==> config.mk <==
export PLATFORM = ihp-sg13g2
export DESIGN_NAME = multimode_ring_counter
export DESIGN_NICKNAME = d
export VERILOG_FILES = /design/src/rtl/ring_counter_pkg.sv /design/src/rtl/ring_next_state.sv /design/src/rtl/multimode_ring_counter.sv
export SDC_FILE = /design/constraint.sdc
export NUM_CORES = 1
export LEC_CHECK = 0
export BUFFER_PORTS_ARGS = -buffer_cell sg13g2_buf_2
export CORE_AREA = 20 20 83 86
export DETAILED_ROUTE_END_ITERATION = 16
export DIE_AREA = 0 0 103 106
export PLACE_DENSITY = 0.54
export SLEW_MARGIN = 20
export SYNTH_ARGS = -nofsm -noshare
export SYNTH_HDL_FRONTEND = slang
export SYNTH_SLANG_ARGS = --single-unit
==> constraint.sdc <==
create_clock -name clk -period 1.4 [get_ports clk]
set_input_delay 0.07 -clock clk [delete_from_list [all_inputs] [get_ports clk]]
set_output_delay 0.07 -clock clk [all_outputs]
set_load 0.01 [all_outputs]
==> src/rtl/ring_counter_pkg.sv <==
// rtl/ring_counter_pkg.sv - shared mode encodings and home value for the multimode ring counter
package ring_counter_pkg;

  localparam logic MODE_RING    = 1'b0;
  localparam logic MODE_JOHNSON = 1'b1;

  // Home is bit 0 set; callers slice this to their own width.
  localparam logic [31:0] HOME_VALUE = 32'd1;

endpackage

==> src/rtl/ring_next_state.sv <==
// rtl/ring_next_state.sv - combinational next-state and legality for ring/Johnson counting
module ring_next_state
  import ring_counter_pkg::*;
#(
  parameter int WIDTH = 4
) (
  input  logic [WIDTH-1:0] cur,
  input  logic [WIDTH-1:0] load_val,
  input  logic             mode,
  input  logic             dir,
  output logic [WIDTH-1:0] next,
  output logic             cur_legal,
  output logic             load_legal
);

  localparam logic [WIDTH-1:0] ONE = {{(WIDTH-1){1'b0}}, 1'b1};

  // Johnson states are LSB-filled thermometers or their complements;
  // v & (v+1) == 0 exactly when v is all ones from bit 0 upward (incl. zero).
  function automatic logic is_legal(input logic [WIDTH-1:0] v, input logic m);
    logic [WIDTH-1:0] nv;
    nv = ~v;
    if (m == MODE_RING) begin
      return $onehot(v);
    end
    return ((v & (v + ONE)) == '0) || ((nv & (nv + ONE)) == '0);
  endfunction

  always_comb begin
    next = cur;
    if (mode == MODE_RING) begin
      if (dir) next = {cur[WIDTH-2:0], cur[WIDTH-1]};
      else     next = {cur[0], cur[WIDTH-1:1]};
    end else begin
      if (dir) next = {cur[WIDTH-2:0], ~cur[WIDTH-1]};
      else     next = {~cur[0], cur[WIDTH-1:1]};
    end
  end

  assign cur_legal  = is_legal(cur, mode);
  assign load_legal = is_legal(load_val, mode);

endmodule

==> src/rtl/multimode_ring_counter.sv <==
// rtl/multimode_ring_counter.sv - ring/Johnson counter with load, illegal-state recovery and wrap/err pulses
module multimode_ring_counter
  import ring_counter_pkg::*;
#(
  parameter int WIDTH = 4
) (
  input  logic             clk,
  input  logic             rst,
  input  logic             en,
  input  logic             dir,
  input  logic             mode,
  input  logic             load,
  input  logic [WIDTH-1:0] load_val,
  output logic [WIDTH-1:0] out,
  output logic             wrap,
  output logic             err
);

  localparam logic [WIDTH-1:0] HOME = HOME_VALUE[WIDTH-1:0];

  logic [WIDTH-1:0] r_out;
  logic             r_wrap;
  logic             r_err;
  logic [WIDTH-1:0] w_next;
  logic             w_cur_legal;
  logic             w_load_legal;

  ring_next_state #(.WIDTH(WIDTH)) u_next (
    .cur        (r_out),
    .load_val   (load_val),
    .mode       (mode),
    .dir        (dir),
    .next       (w_next),
    .cur_legal  (w_cur_legal),
    .load_legal (w_load_legal)
  );

  // Priority: reset, load, recovery of an illegal state, step, hold.
  always_ff @(posedge clk) begin
    if (rst) begin
      r_out  <= HOME;
      r_wrap <= 1'b0;
      r_err  <= 1'b0;
    end else begin
      r_wrap <= 1'b0;
      r_err  <= 1'b0;
      if (load) begin
        if (w_load_legal) begin
          r_out <= load_val;
        end else begin
          r_out <= HOME;
          r_err <= 1'b1;
        end
      end else if (!w_cur_legal) begin
        r_out <= HOME;
        r_err <= 1'b1;
      end else if (en) begin
        r_out  <= w_next;
        r_wrap <= (w_next == HOME);
      end
    end
  end

  assign out  = r_out;
  assign wrap = r_wrap;
  assign err  = r_err;

endmodule

Word-level counts from Yosys, hierarchy flattened
Cells that the tools add are included.
- $add $sub $neg: 10
- eq/ne operators: 4
- multiplexer cells: 12
- bitwise operators: 10
- reductions and logical operators: 7
- operators with widths (operator ; number):
    $mux 4 ; 7
    $add 4x1->4 const B ; 4
    $and 4x4->4 ; 4
    $logic_not 4->1 ; 4
    $add 1x1->2 ; 4
    $not 4->4 ; 2
    $add 3x3->3 ; 2
    $eq 3x1->1 const B ; 2
    $mux 1 ; 5
    $eq 4x1->1 const B ; 1
    $not 1->1 ; 4
    $reduce_or 4->1 ; 1
    $ne 3x3->1 const B ; 1
    $logic_or 1x1->1 ; 2
- register bits after elaboration: 6
- input bits: 10
- output and inout port bits: 6
- word-level logic and storage cells: 46

Depth between registers and ports, before layout
Gate-level depths: netlist of run 1.
- depth after elaboration: 8
- gate-level depth with buffers: 7
- depth with buffers taken out: 6

By module
A second synthesis of run 1 with hierarchy kept.
- cells, all modules: 65
- area total of the unflattened synthesis: 923.4 µm²
- by module, submodules not included (module ; times used ; cells each ; area each (µm²) ; seq. area each (µm²)):
    multimode_ring_counter ; 1 ; 31 ; 535.1 ; 293.9
    ring_next_state ; 1 ; 34 ; 388.2 ; 0.0

Worst setup path before layout of run 1
Ideal clock, no wire load.
- kind: reg2reg
- from: reg r_out[1], in the netlist out[1]
- to: reg r_out[2], in the netlist out[2]
- library setup time: 0.138 ns
- arrival time: 0.901 ns
- required time: 1.262 ns
- slack: 0.361 ns
- stages on the path, launching flop included: 7
- buffers on the path: 0
- clock period less this slack: 1.039 ns
- cell sequence: dfrbpq_1 -> or4_1 -> nand2_1 -> a22oi_1 -> a21oi_2 -> nand2_1 -> a221oi_1
- word-level cells in the longest chain between the ends: 8
- elaborated cells between the ends (all ways): 19
- classes of those cells: add/sub (4); eq/ne (2); mux (7); bitwise (3); reduce/logical (3)
- RTL lines (item ; RTL line ; RTL):
    from (decl) ; multimode_ring_counter.sv:21 ; logic [WIDTH-1:0] r_out;
    from (signal assigned) ; multimode_ring_counter.sv:49 ; r_out <= load_val;
    from (signal assigned) ; multimode_ring_counter.sv:58 ; r_out <= w_next;
    $not 4->4 ; ring_next_state.sv:22 ; nv = ~v;
    $add 4x1->4 ; ring_next_state.sv:26 ; return ((v & (v + ONE)) == '0) || ((nv & (nv + ONE)) == '0);
    $and 4x4->4 ; ring_next_state.sv:26 ;
    $logic_not 4->1 ; ring_next_state.sv:26 ;
    $logic_or 1x1->1 ; ring_next_state.sv:26 ;
    $mux 1 ; ring_next_state.sv:26 ;
    $mux 4 ; multimode_ring_counter.sv:54 ; end else if (!w_cur_legal) begin
    $mux 4 ; multimode_ring_counter.sv:47 ; if (load) begin
Parallel ways exist; a longest one is shown, timed or not. The select of a mux whose other input is x is not followed.
A chain may end at the register's enable or synchronous reset.

Final worst setup path of run 1
- from: reg r_out[3], in the netlist out[3]
- to: reg r_out[0], in the netlist out[0]
Same word-level chain as after synthesis.

==> results.tsv, run 1 <==
metric	value	unit
status	complete, no violations	
initial antenna violation count	0	
Root Driver	buf_2	
pin slew with the least headroom to its limit	0.164	ns
Antenna Nets Post-Route	0	
post-cts gate resize count	0	
CTS clk-pin slew, worst paths	0.04	ns
Metal4 wire length	50	microns
depth of the worst register-to-register path	7	
CTS Buf Count	3	
Max-Cap Viols	0	
Routed WL per cell	21.6	microns
Die ar.	10900	sq um
CTS sink cnt	6	
Netlist cell types	23	
vias in the first global route	637	
mapped cell area	991	sq um
Rows	16	
Slew HR	93.4	%
setup tns final	0	ns
fin crit share	85.3	%
CP arrival	1.22	ns
CTS H-Tree Depth	1	
Max Clock Skew	0.00199	ns
Reg-to-Reg Start	out[3]	
Die X-Extent	103	microns
Detailed Routing Iterations Pass 1	4	
CTS tree	done	
cell area after placement	1180	sq um
port buffer count	15	
hold path start	rst	
# diodes	0	
final worst setup slack	0.205	ns
hold path endpoint	out[1]	
CP cell instances	or4_1, nand2_1, a22oi_1, a21oi_2, buf_1, a21o_1, nand3b_1	
GRT Overall Usage	3.09	%
Worst Path Max Fanout	8	
FMAX	837	MHz
share of cells above drive strength 1	18.4	%
CP Class	reg -> reg	
GPL Wtd Cong	0.500	
Iteration-0 DRC Markers	46	
vias per cell	5.96	
Min Clock Period, post-route	1.19	ns
reg-to-reg endpoint	out[0]	
max incr delay on CP	0.25	ns
worst skew pair latency	0.14	ns
Worst Path Required	1.42	ns
# IOs	16	
HP Class	in -> reg	
Final Hold Vio Count	0	
CP startpoint kind	flip-flop	
first-pass GRT wire length	3760	microns
fillers	271	
slowest CP cell	dfrbpq_1	
CP delay by family, top	simple AND/OR/NAND/NOR gates	
largest net degree at the start of global routing	9	
Reg2Reg Setup Slack	0.21	ns
WL Metal2	1230	microns
core box area	3770	sq um
Net count, final	115	
Die Y-Extent	106	microns
Vias	614	
max-fanout violation count	0	
Syn Inst Count	76	
Setup Fix Bufs, Post-CTS	0	
Peak supply drop	1.45	mV
setup violators final	0	
Syn. warnings	1	
total wire length	2230	microns
Hold Crit Depth	2	
Area growth syn-to-layout	21.4	%
n_taps	0	
CTS Hold Bufs	0	
design area	1200	sq um
Leakage Power	162	nW
RSZ-0062 raised after global routing	no	
Seq cells post-synth	6	
pwr dens	386	nW/um^2
Metal3 WL	947	microns
DRC	0	
post-synthesis sequential area ratio	29.7	%
maximum clock path buffer count	2	
mean post-synth cell area	13.0	sq um
Worst Path Buf+Inv	1	
pre-CTS setup slack	0.223	ns
starting density of the core	26.2	%
Synth top area share	29.7	%
leading area contributor after synthesis	dfrbpq_1	
DP Wirelength	1860	microns
top post-synthesis cells by area	dfrbpq_1 (30%), o21ai_1 (7.3%), nor2_1 (6.6%), mux2_1 (5.5%), nand3_1 (5.5%)	
Setup crit end kind	flip-flop	
Final Max Tran Viols	0	
remaining global-route overflow	0	
## power by group
part | internal, W | switching [W]
combinational | 0.0000557 | 0.0000678
clock | 0.0000420 | 0.0000378
sequential | 0.000248 | 0.0000127
total | 0.000346 | 0.000118
## how the worst max path moves through the flow
stage / startpoint / end / depth (start not counted)
6_report: out[3] / out[0] / 7
5_1_grt: out[1] / out[0] / 8
4_1_cts: out[3] / out[0] / 7
3_5_place_dp: out[3] / out[0] / 7
3_3_place_gp: out[3] / out[0] / 7
2_1_floorplan: out[1] / out[2] / 6
## cell families (layout without fill, tap and decap cells)
kind of cell	after synthesis	after routing	synth area share [%]
muxes	3	3	5.50
AOI/OAI and AO/OA	22	22	24.0
xor gates and xnor gates	2	2	2.93
DFF	6	6	29.7
other	1	6	0.733
and+or+nand+nor	36	36	32.1
buffers and inverters	6	28	5.13
## cell usage in the layout, fill, tap and decap left out
cell      count
nor4_1        2
a21oi_1       4
nand3b_1      1
buf_1         5
and2_1        4
nand3_1       6
nand4_1       1
nor2b_1       1
tiehi         6
nand2_1       4
nor2_1        9
a21o_1        3
inv_1         5
nand2b_1      3
a21oi_2       1
o21ai_1       8
a221oi_1      3
buf_2        18
dfrbpq_1      6
or4_1         1
mux2_1        3
xnor2_1       2
a22oi_1       3
nor3_1        4
## through the flow
| stage | hold slack [ns] | power (W) | utilization (%) | cells |
|---|---|---|---|---|
| finish | 0.0794 | 0.000464 | 31.9 | 103 |
| global route | 0.0867 | 0.000493 | 31.9 | 103 |
| CTS | 0.0797 | 0.000466 | 31.9 | 103 |
| detailed placement | 0.233 | 0.000386 | 31.2 | 100 |
| global placement | 0.239 | 0.000385 | 31.2 | 100 |
| floorplan | 0.126 | 0.000336 | - | 81 |
## metal layers
layer   up-vias  part of all wire, %  track usage [%]
Metal5        -                    0                0
Metal4        0                  2.2                0
Metal3       15                   43             4.44
Metal2      269                   55             8.55
Metal1      330                    -                -
## area by class of cell
| cell class | instances | area [sq um] | area share, % |
|---|---|---|---|
| multi-input combinational | 63 | 639 | 53.1 |
| timing repair buffer | 20 | 172 | 14.3 |
| inverter | 5 | 27.2 | 2.26 |
| tie | 6 | 43.5 | 3.62 |
| clock buffer | 3 | 27.2 | 2.26 |
| sequential | 6 | 294 | 24.4 |
## state kept, by name, summed over array words and instances, names as in the netlist
signal / count
wrap: 1
err: 1
out: 4
## cell usage after synthesis
cell type / number
nor2_1: 9
o21ai_1: 8
dfrbpq_1: 6
nand3_1: 6
inv_1: 5
a21oi_1: 4
and2_1: 4
nand2_1: 4
nor3_1: 4
a21o_1: 3
a221oi_1: 3
a22oi_1: 3
mux2_1: 3
nand2b_1: 3
nor4_1: 2
xnor2_1: 2
a21oi_2: 1
buf_8: 1
nand3b_1: 1
nand4_1: 1
nor2b_1: 1
or4_1: 1
tiehi: 1
Power figures use the tool's default switching activity.
==> run 2: changes to the inputs <==
--- a/config.mk
+++ b/config.mk
@@ -9,7 +9,6 @@
 export CORE_AREA = 20 20 83 86
 export DETAILED_ROUTE_END_ITERATION = 16
 export DIE_AREA = 0 0 103 106
-export PLACE_DENSITY = 0.54
 export SLEW_MARGIN = 20
 export SYNTH_ARGS = -nofsm -noshare
 export SYNTH_HDL_FRONTEND = slang
==> results.tsv, run 2 (synthesis gave the netlist of run 1 again) <==
metric	value	unit	change
status	complete, no violations		unchanged
# IOs	16		unchanged
RSZ-0062 raised after global routing	no		unchanged
Final Max Tran Viols	0		unchanged
Vias	607		was 614
CP Class	reg -> reg		unchanged
Final Hold Vio Count	0		unchanged
Max Clock Skew	0.00529	ns	was 0.00199 ns
Layout Cells excl Fill	106		was 103
CTS Buf Count	3		unchanged
Die Y-Extent	106	microns	unchanged
maximum clock path buffer count	2		unchanged
Setup Fix Bufs, Post-CTS	0		unchanged
CP arrival	1.17	ns	was 1.22 ns
starting density of the core	26.2	%	unchanged
DP Wirelength	1780	microns	was 1860 microns
Antenna Nets Post-Route	0		unchanged
GRT Overall Usage	2.97	%	was 3.09%
Max-Cap Viols	0		unchanged
setup violators final	0		unchanged
CTS clk-pin slew, worst paths	0.04	ns	about the same
Logic pwr share	27.6	%	was 26.6%
FMAX	858	MHz	was 837 MHz
Min Clock Period, post-route	1.17	ns	was 1.19 ns
CTS H-Tree Depth	1		unchanged
cell-internal power	0.000348	W	was 0.000346 W
Net count, final	118		was 115
Leakage Power	162	nW	about the same
most common cell after layout, fill and taps aside	buf_2		unchanged
fin crit share	83.2	%	was 85.3%
Worst Path Required	1.41	ns	was 1.42 ns
post-cts gate resize count	0		unchanged
CP delay by family, top	compound AO/OA/AOI/OAI gates		was simple AND/OR/NAND/NOR gates
Switching Fraction	25.6	%	was 25.5%
GPL Wtd Cong	0.484		was 0.500
CP cell instances	nor3_1, o21ai_1, a21o_1, a21oi_2, buf_1, nand2_1, a221oi_1		was or4_1, nand2_1, a22oi_1, a21oi_2, buf_1, a21o_1, nand3b_1
Sequential Power Share	54.9	%	was 56.2%
CTS tree	done		unchanged
max incr delay on CP	0.23	ns	was 0.25 ns
# diodes	0		unchanged
pwr dens	383	nW/um^2	was 386 nW/um^2
worst skew pair latency	0.15	ns	was 0.14 ns
DRC	0		unchanged
core box area	3770	sq um	unchanged
setup tns final	0	ns	unchanged
most frequent cells in the layout	buf_2 (18), nor2_1 (9), o21ai_1 (8), buf_1 (8)		was buf_2 (18), nor2_1 (9), o21ai_1 (8)
port buffer count	15		unchanged
CTS sink cnt	6		unchanged
Worst Path Max Fanout	7		was 8
Clock power frac	17.5	%	was 17.2%
pin slew with the least headroom to its limit	0.138	ns	was 0.164 ns
Metal4 wire length	50	microns	unchanged
Detailed Routing Iterations Pass 1	4		unchanged
Slew HR	94.5	%	was 93.4%
Iteration-0 DRC Markers	60		was 46
Routed WL per cell	20.5	microns	was 21.6 microns
initial antenna violation count	0		unchanged
Switch Pwr	0.000120	W	was 0.000118 W
Metal3 WL	914	microns	was 947 microns
Rows	16		unchanged
WL Metal2	1200	microns	was 1230 microns
vias in the first global route	632		was 637
Cells after DPL	103		was 100
HP Class	in -> reg		unchanged
max reg flops	4		unchanged
vias per cell	5.73		was 5.96
remaining global-route overflow	0		unchanged
share of cells above drive strength 1	17.9	%	was 18.4%
first-pass GRT wire length	3590	microns	was 3760 microns
Setup crit end kind	flip-flop		unchanged
CP startpoint kind	flip-flop		unchanged
n_taps	0		unchanged
Worst Path Buf+Inv	1		unchanged
CTS Hold Bufs	0		unchanged
Peak supply drop	0.838	mV	was 1.45 mV
slowest CP cell	dfrbpq_1		unchanged
Die ar.	10900	sq um	unchanged
Die X-Extent	103	microns	unchanged
Root Driver	buf_2		unchanged
max-fanout violation count	0		unchanged
largest net degree at the start of global routing	9		unchanged
total wire length	2170	microns	was 2230 microns
Area growth syn-to-layout	23.6	%	was 21.4%
run 2: cell type report:
class / instances / area (sq um)
clock buffers: 3 / 27.2
fillers: 267 / 2550
repair buffers: 23 / 194
inverters: 5 / 27.2
multi-input cells: 63 / 639
flip-flops and latches: 6 / 294
tie cells: 6 / 43.5
run 2: per-layer routing:
layer / vias to the layer above / GRT usage [%] / part of all wire, %
Metal5: - / 0 / 0
Metal3: 11 / 3.95 / 42
Metal4: 0 / 0.0460 / 2.3
Metal2: 258 / 8.60 / 56
Metal1: 338 / - / -
run 2: final timing paths:
| kind | start | end | cells past startpoint | slack [ns] |
|---|---|---|---|---|
| max reg2reg | out[0] | out[2] | 7 | 0.23 |
| max | out[0] | out[2] | 7 | 0.23 |
| min reg2reg | out[0] | out[0] | 3 | 0.50 |
| min | rst | out[3] | 2 | 0.08 |
run 2: power groups by stage:
stage / Sequential, W / Combinational, W / Clock (W)
after floorplan: 0.000266 / 0.0000703 / 0
after global placement: 0.000259 / 0.000127 / 0
after detailed placement: 0.000260 / 0.000128 / 0
after CTS: 0.000257 / 0.000128 / 0.0000852
after global routing: 0.000258 / 0.000143 / 0.0000945
final: 0.000257 / 0.000129 / 0.0000819
run 2: per-stage QoR:
stage | power [W] | hold slack [ns] | cell area, sq um | setup WS (ns) | utilization, %
after CTS | 0.000471 | 0.0759 | 1220 | 0.251 | 32.5
after global routing | 0.000496 | 0.0683 | 1220 | 0.124 | 32.5
final | 0.000468 | 0.0786 | 1220 | 0.235 | 32.5
after floorplan | 0.000336 | 0.126 | 1030 | 0.361 | -
after detailed placement | 0.000388 | 0.237 | 1200 | 0.242 | 31.7
after global placement | 0.000386 | 0.237 | 1200 | 0.265 | 31.7
